`config.mk`:
```
export PLATFORM = asap7
export DESIGN_NAME = alu_sequencer
export DESIGN_NICKNAME = d
export VERILOG_FILES = /design/src/rtl/alu_seq_pkg.sv /design/src/rtl/alu_seq_decode.sv /design/src/rtl/alu_sequencer.sv
export SDC_FILE = /design/constraint.sdc
export NUM_CORES = 1
export LEC_CHECK = 0
export ABC_AREA = 1
export BUFFER_PORTS_ARGS = -buffer_cell BUFx2_ASAP7_75t_R
export CORE_MARGIN = 0.5
export CORE_UTILIZATION = 48
export CORNER = BC
export DETAILED_ROUTE_END_ITERATION = 8
export GPL_TIMING_DRIVEN = 0
export PLACE_DENSITY = 0.8
export RECOVER_POWER = 50
export SYNTH_ARGS = -nofsm -noshare
export SYNTH_HDL_FRONTEND = slang
export SYNTH_HIERARCHICAL = 1
export SYNTH_MINIMUM_KEEP_SIZE = 0
export SYNTH_SLANG_ARGS = --single-unit
```
`constraint.sdc`:
```
# times in ps, capacitances in fF
create_clock -name clock -period 235 [get_ports clock]
set_input_delay 35.25 -clock clock [delete_from_list [all_inputs] [get_ports clock]]
set_output_delay 35.25 -clock clock [all_outputs]
set_load 2 [all_outputs]
```
`src/rtl/alu_seq_pkg.sv`:
```
// alu_seq_pkg: opcodes, instruction classes, state encoding and IR field positions
package alu_seq_pkg;
  localparam int OP_W = 5;
  localparam int REG_W = 4;
  localparam logic [OP_W-1:0] OP_ADD = 5'b00011;
  localparam logic [OP_W-1:0] OP_SUB = 5'b00100;
  localparam logic [OP_W-1:0] OP_AND = 5'b00101;
  localparam logic [OP_W-1:0] OP_OR = 5'b00110;
  localparam logic [OP_W-1:0] OP_ROR = 5'b00111;
  localparam logic [OP_W-1:0] OP_ROL = 5'b01000;
  localparam logic [OP_W-1:0] OP_SHR = 5'b01001;
  localparam logic [OP_W-1:0] OP_SHRA = 5'b01010;
  localparam logic [OP_W-1:0] OP_SHL = 5'b01011;
  localparam logic [OP_W-1:0] OP_MUL = 5'b01110;
  localparam logic [OP_W-1:0] OP_DIV = 5'b01111;
  localparam logic [OP_W-1:0] OP_NEG = 5'b10000;
  localparam logic [OP_W-1:0] OP_NOT = 5'b10001;
  localparam logic [OP_W-1:0] OP_HALT = 5'b11011;
  typedef enum logic [2:0] {CL_ALU3, CL_MULDIV, CL_UNARY, CL_NOP, CL_HALT} cls_t;
  localparam logic [3:0] S_IDLE = 4'd0;
  localparam logic [3:0] S_T0 = 4'd1;
  localparam logic [3:0] S_T1 = 4'd2;
  localparam logic [3:0] S_T2 = 4'd3;
  localparam logic [3:0] S_T3 = 4'd4;
  localparam logic [3:0] S_T4 = 4'd5;
  localparam logic [3:0] S_T5 = 4'd6;
  localparam logic [3:0] S_T6 = 4'd7;
  localparam logic [3:0] S_HALT = 4'd8;
  localparam int OP_MSB = 31;
  localparam int RA_MSB = 26;
  localparam int RB_MSB = 22;
  localparam int RC_MSB = 18;
endpackage

```
`src/rtl/alu_seq_decode.sv`:
```
// alu_seq_decode: opcode to instruction class and one-hot register selects
module alu_seq_decode
  import alu_seq_pkg::*;
#(
  parameter int OPW = 5,
  parameter int NREG = 16
) (
  input  logic [OPW-1:0]   op,
  input  logic [REG_W-1:0] ra,
  input  logic [REG_W-1:0] rb,
  input  logic [REG_W-1:0] rc,
  output cls_t             cls,
  output logic [NREG-1:0]  ra_oh,
  output logic [NREG-1:0]  rb_oh,
  output logic [NREG-1:0]  rc_oh
);
  always_comb begin
    cls = op inside {OP_ADD, OP_SUB, OP_AND, OP_OR, OP_ROR, OP_ROL, OP_SHR, OP_SHRA, OP_SHL} ? CL_ALU3 :
          op inside {OP_MUL, OP_DIV} ? CL_MULDIV :
          op inside {OP_NEG, OP_NOT} ? CL_UNARY :
          op == OP_HALT ? CL_HALT : CL_NOP;
  end
  assign ra_oh = NREG'(1) << ra;
  assign rb_oh = NREG'(1) << rb;
  assign rc_oh = NREG'(1) << rc;
endmodule

```
`src/rtl/alu_sequencer.sv`:
```
// alu_sequencer: hardwired fetch/decode/execute control unit driving the datapath strobes
module alu_sequencer
  import alu_seq_pkg::*;
#(
  parameter int OPW = 5,
  parameter int NREG = 16,
  parameter int CNTW = 16
) (
  input  logic            clock,
  input  logic            clear,
  input  logic            run,
  input  logic [31:0]     IR_in,
  output logic [NREG-1:0] Rin,
  output logic [NREG-1:0] Rout,
  output logic            PCout,
  output logic            PCin,
  output logic            incPC,
  output logic            MARin,
  output logic            MDRin,
  output logic            MDRout,
  output logic            read,
  output logic            IRin,
  output logic            Yin,
  output logic            Zin,
  output logic            ZLowOut,
  output logic            ZHighOut,
  output logic            HIin,
  output logic            LOin,
  output logic [OPW-1:0]  opcode,
  output logic            done,
  output logic            halted,
  output logic [CNTW-1:0] instr_count
);
  logic [3:0] state, state_next;
  cls_t cls;
  logic [NREG-1:0] ra_oh, rb_oh, rc_oh;
  logic [OPW-1:0] op;
  logic alu3, muldiv, unary, t3, t4, t5, t6;
  logic unused_ir;
  assign op = IR_in[OP_MSB -: OPW];
  assign unused_ir = ^IR_in[RC_MSB-REG_W:0];
  alu_seq_decode #(.OPW(OPW), .NREG(NREG)) u_decode (
    .op    (op),
    .ra    (IR_in[RA_MSB -: REG_W]),
    .rb    (IR_in[RB_MSB -: REG_W]),
    .rc    (IR_in[RC_MSB -: REG_W]),
    .cls   (cls),
    .ra_oh (ra_oh),
    .rb_oh (rb_oh),
    .rc_oh (rc_oh)
  );
  always_ff @(posedge clock) begin
    if (clear) begin
      state <= S_IDLE;
      instr_count <= '0;
    end else begin
      state <= state_next;
      if (done) instr_count <= instr_count + CNTW'(1);
    end
  end
  // Class is decoded live from IR_in; the IR is stable from T3 until the next fetch
  always_comb begin
    alu3 = cls == CL_ALU3;
    muldiv = cls == CL_MULDIV;
    unary = cls == CL_UNARY;
    t3 = state == S_T3;
    t4 = state == S_T4;
    t5 = state == S_T5;
    t6 = state == S_T6;
    PCout = state == S_T0;
    MARin = PCout;
    incPC = PCout;
    PCin = state == S_T1;
    read = PCin;
    MDRin = PCin;
    MDRout = state == S_T2;
    IRin = MDRout;
    Yin = t3 && (alu3 || muldiv);
    Zin = (t4 && (alu3 || muldiv)) || (t3 && unary);
    opcode = Zin ? op : '0;
    Rout = t3 && muldiv ? ra_oh :
           (t3 && (alu3 || unary)) || (t4 && muldiv) ? rb_oh :
           t4 && alu3 ? rc_oh : '0;
    ZLowOut = (t5 && (alu3 || muldiv)) || (t4 && unary);
    Rin = (t5 && alu3) || (t4 && unary) ? ra_oh : '0;
    LOin = t5 && muldiv;
    ZHighOut = t6 && muldiv;
    HIin = ZHighOut;
    done = (t3 && (cls == CL_NOP || cls == CL_HALT)) || (t4 && unary) || (t5 && alu3) || t6;
    halted = state == S_HALT;
    state_next = state == S_IDLE ? (run ? S_T0 : S_IDLE) :
                 halted || (t3 && cls == CL_HALT) ? S_HALT :
                 done ? (run ? S_T0 : S_IDLE) :
                 state < S_T6 ? state + 4'd1 : S_IDLE;
  end
endmodule
```
Word-level counts from Yosys, hierarchy flattened
Cells that the tools add are included.
- register bits: 20
- bits of input ports: 35
- output and inout port bits: 69
- logic and storage cells: 78
- add/sub/neg operators: 2
- order comparisons: 1
- equal/unequal tests: 26
- shift operators: 3
- mux-type cells: 14
- reductions and logical operators: 30
- operator list (cell ; count):
    16-bit 2-to-1 mux ; 4
    1-bit by 4-bit left shift with 16-bit output (first input constant) ; 3
    5-bit by 4-bit == test with 1-bit output (second input constant) ; 6
    5-bit by 3-bit == test with 1-bit output (second input constant) ; 4
    16-bit by 1-bit adder with 16-bit output (second input constant) ; 1
    4-bit by 3-bit == test with 1-bit output (second input constant) ; 4
    4-bit 2-to-1 mux ; 4
    5-bit == test (second input constant) ; 3
    1-bit logical AND ; 14
    3-bit 2-to-1 mux ; 4
    1-bit logical OR ; 11
    9-bit nonzero test ; 1
    4-bit by 2-bit == test with 1-bit output (second input constant) ; 2
    3-bit by 2-bit == test with 1-bit output (second input constant) ; 2
    5-bit by 2-bit == test with 1-bit output (second input constant) ; 1
    5-bit 2-to-1 mux ; 1
    4-bit by 1-bit adder with 4-bit output (second input constant) ; 1
    4-bit by 1-bit == test with 1-bit output (second input constant) ; 1
    4-bit == test (second input constant) ; 1
    4-bit logical NOT ; 1
    4-bit by 3-bit less-than comparator with 1-bit output (second input constant) ; 1
    2-bit nonzero test ; 2
    3-bit by 1-bit == test with 1-bit output (second input constant) ; 1
    3-bit == test (second input constant) ; 1
    2 further kinds ; 2

Depth between registers and ports, before layout
Gate-level depths: netlist (run 1).
- depth after elaboration: 14
- depth in mapped cells: 14
- depth with buffers taken out: 13

By module
The synthesis (run 1) kept the hierarchy.
- by module, submodules not included (module ; instances ; cells an instance ; area each (µm²) ; seq. area each (µm²)):
    alu_sequencer ; 1 ; 301 ; 30.749 ; 5.832
    alu_seq_decode ; 1 ; 92 ; 9.667 ; 0.000

Least setup slack after synthesis (run 1)
Ideal clock, no wire load.
- path kind: input to output
- start point: in IR_in[28]
- end point: out Rout[10]
- arrival time: 220.4 ps
- required time: 199.8 ps
- path slack: -20.6 ps
- cell stages on the path: 12
- buffers on the path: 1
- cell sequence: NAND2x2 > NAND2x2 > NAND2x2 > INVx3 > NOR2x2 > NOR2x1 > NAND2x1 > NOR2x1 > BUFx2 > NAND2x1 > OA21x2 > OAI21x1
- word-level cells in the longest chain between the ends: 11
- elaborated cells on any way between the ends: 33
- classes of those cells: eq/ne (16); mux (7); reduce/logical (10)
- RTL lines (what ; line ; text):
    start, declared ; alu_sequencer.sv:12 ; input logic [31:0] IR_in,
    5-bit == test, on equally long branches ; alu_seq_decode.sv:21, alu_seq_decode.sv:20 ;
    3-bit 2-to-1 mux or 2-bit nonzero test (tied branches) ; alu_seq_decode.sv:21, alu_seq_decode.sv:20 ;
    3-bit 2-to-1 mux ; alu_seq_decode.sv:20 ; op inside {OP_NEG, OP_NOT} ? CL_UNARY :
    3-bit 2-to-1 mux ; alu_seq_decode.sv:19 ; op inside {OP_MUL, OP_DIV} ? CL_MULDIV :
    3-bit 2-to-1 mux * ; alu_seq_decode.sv:18 ; cls = op inside {OP_ADD, OP_SUB, OP_AND, OP_OR, OP_ROR, OP_ROL, OP_SHR, OP_SHRA, OP_SHL} ? CL_ALU3 :
    net cls[1] ; alu_sequencer.sv:35 ; cls_t cls;
    3-bit by 2-bit == test with 1-bit output or 3-bit logical NOT (tied branches) ; alu_sequencer.sv:65, alu_sequencer.sv:63 ;
    1-bit logical OR ; alu_sequencer.sv:82 ; (t3 && (alu3 || unary)) || (t4 && muldiv) ? rb_oh :
    1-bit logical AND ; alu_sequencer.sv:82 ;
    1-bit logical OR ; alu_sequencer.sv:82 ;
    16-bit 2-to-1 mux ; alu_sequencer.sv:82 ;
    16-bit 2-to-1 mux * ; alu_sequencer.sv:81 ; Rout = t3 && muldiv ? ra_oh :
    end, declared ; alu_sequencer.sv:14 ; output logic [NREG-1:0] Rout,
Mark *: on every way through the listed nets, which the timed path passes. The rest lies on a longest branch.

Final worst setup path (run 1)
- start point: reg state[3]
- end point: out Rout[12]
- word-level cells in the longest chain between the ends: 5
- elaborated cells on any way between the ends: 10
- classes of those cells: eq/ne (2); mux (3); reduce/logical (5)
- RTL lines (what ; line ; text):
    start, declared ; alu_sequencer.sv:34 ; logic [3:0] state, state_next;
    start signal, assigned ; alu_sequencer.sv:57 ; state <= state_next;
    4-bit by 3-bit == test with 1-bit output, on equally long branches ; alu_sequencer.sv:67, alu_sequencer.sv:66 ;
    1-bit logical AND, on equally long branches ; alu_sequencer.sv:83, alu_sequencer.sv:82 ;
    16-bit 2-to-1 mux or 1-bit logical OR (tied branches) ; alu_sequencer.sv:83, alu_sequencer.sv:82 ;
    16-bit 2-to-1 mux ; alu_sequencer.sv:82 ;
    16-bit 2-to-1 mux * ; alu_sequencer.sv:81 ;
Every way passes the cells marked *; elsewhere a longest branch is shown, timed or not.

==> impl_metrics.json, run 1 <==
{
  "run_status": "finished with violations",
  "failed_checks": "setup timing",
  "post_route_fraction_of_the_period_consumed_by_the_critical_path_pct": 112,
  "postSynthAreaPerCell_um2": 0.103,
  "grt_setup_unrepaired": "yes",
  "fillerInstances": 438,
  "area_delta_synth_final_pct": 32.9,
  "sink_count": 20,
  "async_flop_share_pct": 0,
  "vias": 3538,
  "synthFlopType": "DFFHQNx1",
  "max-vdd-ir-drop_uv": 2000,
  "grt_pass1_wl_um": 1330,
  "synthMostInstantiatedCell": "INVx1",
  "detailedRoute.firstPassIterationCount": 2,
  "port-buffer-count": 75,
  "holdCritStartpoint": "run",
  "cts_tree": "built",
  "synth_top_cell_by_area": "DFFHQNx1",
  "die_x_um": 10.2,
  "crit_required_ps": 200,
  "drv.max_cap_violation_count": 0,
  "synthesis.yosys.warnings": 33,
  "instances_no_fill": 563,
  "timing.critical_path.fanout_max": 8,
  "netlist.area_leader.share_pct": 14.4,
  "stdcell_area_um2": 53.7,
  "ios": 104,
  "dpl_cell_area_um2": 48.1,
  "final_core_area_utilization_pct": 66.1,
  "initial_utilization_pct": 49.7,
  "design.die.area_um2": 104,
  "synth_nets": 428,
  "setup_ws_ps": -27.2,
  "power_per_cell_area_nw_per_um2": 5510,
  "critical_path.startpoint_type": "register",
  "worst-setup-path-type": "reg2out",
  "p_leak_nw": 40.6,
  "detailed_place_hpwl_um": 650,
  "wl_per_cell_um": 1.52,
  "mean_number_of_vias_per_cell": 6.28,
  "critical_path.endpoint_type": "output port",
  "track_usage_pct": 9.67,
  "whs_ps": 13.2,
  "maxSlewViolCount": 0,
  "clock.fmax_mhz": 3810,
  "timing.critical_path.arrival_ps": 227,
  "finalSetupViolCount": 38,
  "finish.net_count": 534,
  "critical_path.reg2reg.startpoint": "state[3]$_SDFF_PP0_",
  "place.gp.congestion": 0.574,
  "placeableCoreArea_um2": 81.3,
  "yosysUniqueCellTypes": 26,
  "synth_commonest_cells": "INVx1 (59), NOR2x1 (51), AND4x1 (50), NAND2x1 (39), OAI21x1 (27)",
  "route.final.wire_length_um": 858,
  "vias_in_the_first_global_route": 3222,
  "drt-initial-drc-count": 8,
  "cts.path.max_buffers": 2,
  "synth_sequential_area_ratio_pct": 14.4,
  "die_y_um": 10.2,
  "post-place-cells": 534,
  "crit_path_start": "state[3]$_SDFF_PP0_",
  "grt_start_max_net_pins": 11,
  "fin_skew_ps": 2.64,
  "detail-route-antenna-nets": 0,
  "clkSlewWorstSetupHoldPaths_ps": 24,
  "drive_gt1_share_pct": 50.7,
  "h-tree-depth": 1,
  "syn-instance-count": 393,
  "hold_buffers": 0,
  "fin_crit_ps": 262,
  "clock_tree.root_cell": "BUFx2",
  "cts-buffers-inserted": 3,
  "yosys-top-cells-area": "DFFHQNx1 (14%), AND4x1 (13%), NOR2x1 (11%)",
  "placementRows": 33,
  "drt_drc": 0,
  "dp_worst_setup_slack_ps": -49.7,
  "synth_area_um2": 40.4,
  "slew-limit-headroom_pct": 83.5,
  "clock_latency_of_the_later_clocked_register_in_the_worst_skew_pair_ps": 34,
  "finalHoldViolCount": 0,
  "synth_seq_cells": 20,
  "measured_slew_at_the_worst_slew_check_pin_ps": 52.7,
  "hold_path.class": "in2reg",
  "overflow": 0,
  "n_antenna_cell": 0
}
## power breakdown
part | switching (mW) | internal, mW
clock | 0.0382 | 0.0175
sequential | 0.00175 | 0.129
combinational | 0.0639 | 0.0455
total | 0.104 | 0.192
## stage by stage
stage | TNS, ps | total power, mW
after floorplan | -5.92 | 0.218
after global routing | -895 | 0.305
after global placement | -1615 | 0.232
final | -591 | 0.296
after CTS | -676 | 0.291
after detailed placement | -1713 | 0.233
## final timing paths
kind / cells past startpoint / endpoint / slack [ps]
min reg2reg: 1 / instr_count[12]$_SDFFE_PP0P_ / 41
min: 3 / state[0]$_SDFF_PP0_ / 13
max: 10 / Rout[12] / -27
max reg2reg: 13 / instr_count[0]$_SDFFE_PP0P_ / 7
## worst max-delay path, stage by stage (launching register included)
cell and delay (ps):
DFFHQNx1 49, INVx3 11, NOR2x2 15, NAND2x2 14
INVx3 8, AND3x4 19, NOR2x2 14, BUFx6f 17
OA21x2 18, OAI21x1 9, BUFx3 15
## flip-flops by register name, indices dropped and copies added, names as in the netlist
register     count
instr_count     16
state            4
## cell type report
| cell class | instances | area, um^2 | area share, % |
|---|---|---|---|
| multi-input combinational | 268 | 29.7 | 55.2 |
| buffer | 26 | 3.06 | 5.70 |
| sequential | 20 | 5.86 | 10.9 |
| timing repair buffer | 102 | 8.98 | 16.7 |
| tap | 66 | 1.92 | 3.58 |
| inverter | 78 | 4.01 | 7.46 |
| clock buffer | 3 | 0.219 | 0.407 |
## per-layer routing
| metal | up-vias | wire (um) | share of wire [%] | track usage, % |
|---|---|---|---|---|
| M3 | 182 | 436 | 51 | 20.1 |
| M2 | 1832 | 324 | 38 | 21.6 |
| M6 | 0 | 0 | 0 | 0 |
| M7 | - | 0 | 0 | 0 |
| M1 | 1465 | - | - | - |
| M4 | 59 | 58 | 6.8 | 2.10 |
| M5 | 0 | 38 | 4.4 | 3.02 |
## layout by cell type (no fill, tap or decap), drive strengths merged
cell type / synthesis / final
OAI21: 27 / 27
AND3: 9 / 9
DFFHQN: 20 / 20
AND4: 50 / 50
NOR2: 58 / 58
AO21: 3 / 3
XOR2: 7 / 7
OR2: 1 / 1
NAND2: 47 / 47
OR3: 1 / 1
NAND3: 6 / 6
INV: 78 / 78
NOR3: 2 / 2
BUF: 27 / 131
AOI21: 12 / 12
OA21: 23 / 23
AND2: 22 / 22
## repair_timing
item                                    in CTS  in global routing
cloned                                       2                  1
resized for setup                           43                 55
pin swaps                                   18                 23
endpoints found under the setup margin      40                 53
setup buffers                               16                  9
## kinds of logic after synthesis
logic type / share of synthesized area, %
xor gates and xnor gates: 2.78
DFF: 14.4
and+or+nand+nor: 48.1
buffers and inverters: 17.0
AOI/OAI and AO/OA: 17.7
No activity file was read; power rests on OpenSTA's default activity.
==> run 2, diff against run 1 <==
- CELL_PAD_IN_SITES_DETAIL_PLACEMENT: not set -> 1
- CELL_PAD_IN_SITES_GLOBAL_PLACEMENT: not set -> 1
- CORE_UTILIZATION: 48 -> 35
- PLACE_DENSITY: 0.8 -> not set
- PLACE_DENSITY_LB_ADDON: not set -> 0.1
==> run 2 against run 1 <==
The run still ends with setup timing unresolved. Clock skew is 0.13 ps lower. Clock-buffer cell count unchanged. Sequential power barely moved.
==> impl_metrics.json, run 2 (same netlist as run 1, synthesis figures left out) <==
{
  "run_status": "finished with violations",
  "failed_checks": "setup timing",
  "combPwrFrac_pct": 35.8,
  "stdcell_area_um2": 55.9,
  "sink_count": 20,
  "detailedRoute.firstPassIterationCount": 4,
  "timing.critical_path.arrival_ps": 228,
  "cts.path.max_buffers": 2,
  "fillerInstances": 863,
  "measured_slew_at_the_worst_slew_check_pin_ps": 52.9,
  "dp_worst_setup_slack_ps": -52.9,
  "fin_skew_ps": 2.51,
  "gr-usage-m3_pct": 19.3,
  "cpMostUsedCell": "NOR2x2",
  "clock_latency_of_the_later_clocked_register_in_the_worst_skew_pair_ps": 40,
  "place.gp.congestion": 0.529,
  "wl_per_cell_um": 1.65,
  "setup_ws_ps": -28.3,
  "power_per_cell_area_nw_per_um2": 5820,
  "crit_path_top_delay_cell": "DFFHQNx1",
  "hold_depth": 3,
  "drv.max_cap_violation_count": 0,
  "p_leak_nw": 43.6,
  "critical_path.endpoint_type": "output port",
  "hold_buffers": 0,
  "finalSetupViolCount": 38,
  "regMostFlops": "instr_count",
  "clock_tree.root_cell": "BUFx4",
  "clkSlewWorstSetupHoldPaths_ps": 19,
  "die_x_um": 11.7,
  "vias": 3525,
  "rr_endpoint": "instr_count[8]$_SDFFE_PP0P_",
  "largest_reg_flops": 16,
  "drt-initial-drc-count": 20,
  "h-tree-depth": 1,
  "sw_frac_of_total_pct": 35.1,
  "internal_power_summed_over_all_cells_uw": 211,
  "crit_required_ps": 200,
  "most_common_cell_after_layout_fill_and_taps_aside": "INVx1",
  "clock.fmax_mhz": 3800,
  "grt.m2_usage_pct": 18.3,
  "max-vdd-ir-drop_uv": 4260,
  "grt_start_max_net_pins": 13,
  "overflow": 0,
  "crit_path_max_incr_delay_ps": 46,
  "critical_path.reg2reg.startpoint": "state[1]$_SDFF_PP0_",
  "grt_setup_unrepaired": "yes",
  "largest_registers_ranked_by_flip_flop_count": "instr_count x16, state x4",
  "slew-limit-headroom_pct": 83.5,
  "detailed_place_hpwl_um": 747,
  "grt_pass1_wl_um": 1560,
  "mean_number_of_vias_per_cell": 6.07,
  "detail-route-antenna-nets": 0,
  "total_switching_power_uw": 114,
  "finalHoldViolCount": 0,
  "placementRows": 39,
  "crit_path_start": "state[3]$_SDFF_PP0_",
  "die_y_um": 11.7,
  "holdPathEnd": "state[0]$_SDFF_PP0_",
  "drt_drc": 0,
  "rr_worst_depth": 13,
  "share_seq_of_total_power_pct": 40.0,
  "vias_in_the_first_global_route": 3466,
  "area_delta_synth_final_pct": 38.3,
  "grtUsagem4_pct": 1.20,
  "cts_tree": "built",
  "initial_utilization_pct": 35.9,
  "design.die.area_um2": 138,
  "hold_path.class": "in2reg",
  "final_core_area_utilization_pct": 49.7,
  "track_usage_pct": 8.49,
  "multiInputGateArea_um2": 30.0,
  "ios": 104,
  "fin_crit_ps": 263,
  "route.final.wire_length_um": 958,
  "post_route_fraction_of_the_period_consumed_by_the_critical_path_pct": 112,
  "cts-buffers-inserted": 3,
  "drive_gt1_share_pct": 52.3,
  "gr-max-usage-layer": "M3",
  "dpl_cell_area_um2": 48.5,
  "maxSlewViolCount": 0,
  "final_cell_mix": "INVx1 (55), BUFx3 (53), AND4x1 (50)",
  "reg2reg_setup_slack_ps": 8,
  "holdCritStartpoint": "run",
  "n_antenna_cell": 0,
  "worst-setup-path-type": "reg2out",
  "worstPathCellList": "INVx3 -> NOR2x2 -> NAND2x2 -> INVx2 -> AND3x4 -> NOR2x2 -> BUFx6f -> OA21x2 -> OAI21x1 -> BUFx3",
  "placeableCoreArea_um2": 113,
  "critical_path.startpoint_type": "register",
  "port-buffer-count": 75,
  "p_clk_share_pct": 24.2,
  "timing.critical_path.fanout_max": 8,
  "finish.net_count": 539,
  "sequential_cell_area_um2": 5.85
}
run 2: cell types whose count changed in the layout (fill, tap and decap cells not counted), sizes merged:
cell  change
BUF       +5
INV       +1
run 2: area by class of cell:
type                       count  area share [%]
buffer                        26            5.71
clock buffer                   3           0.548
clock inverter                 1           0.130
inverter                      78            7.20
multi-input combinational    268            53.7
sequential                    20            10.5
tap                           78            4.07
timing repair buffer         107            18.2
run 2: worst max-delay path by stage:
stage / depth (start not counted) / slack (ps) / to
2_1_floorplan: 12 / -0.6 / Rout[10]
3_3_place_gp: 14 / -51 / Rout[5]
3_5_place_dp: 14 / -53 / Rout[14]
4_1_cts: 10 / -29 / Rout[5]
5_1_grt: 10 / -36 / Rout[5]
6_report: 10 / -28 / Rout[7]
run 2: power groups by stage:
stage / logic (mW) / registers (mW) / clock network [mW]
6_report: 0.117 / 0.130 / 0.0787
5_1_grt: 0.121 / 0.130 / 0.0825
2_1_floorplan: 0.0829 / 0.135 / 0
3_5_place_dp: 0.0984 / 0.136 / 0
4_1_cts: 0.113 / 0.130 / 0.0791
3_3_place_gp: 0.0979 / 0.136 / 0
run 2: worst max-delay path, delay by kind of cell, from the launching register on:
family	cells	cell delay, ps
buf+inv	4	53
compound gates	2	25
simple gates	4	60
flops	1	46
run 2: what timing repair did:
| action | in CTS | in global routing |
|---|---|---|
| setup endpoints to repair | 40 | 54 |
| setup buffers | 24 | 6 |
| pin swaps | 24 | 4 |
| gates cloned | 2 | 1 |
| gates resized for setup | 88 | 23 |
run 2: layer usage:
metal,up-vias,routed length (um),share of wire (%)
M1,1475,-,-
M2,1835,366,38
M3,153,511,53
M4,62,39,4.1
M5,0,40,4.2
M6,0,0,0
M7,-,0,0
run 2: stage by stage:
step | hold slack, ps | power (mW) | instances | TNS [ps]
floorplan | 37.2 | 0.218 | 393 | -5.92
global placement | 39.2 | 0.234 | 546 | -1817
detailed placement | 39.5 | 0.234 | 546 | -1887
CTS | 7.81 | 0.322 | 575 | -729
global route | 7.56 | 0.334 | 581 | -1198
finish | 7.71 | 0.325 | 581 | -848
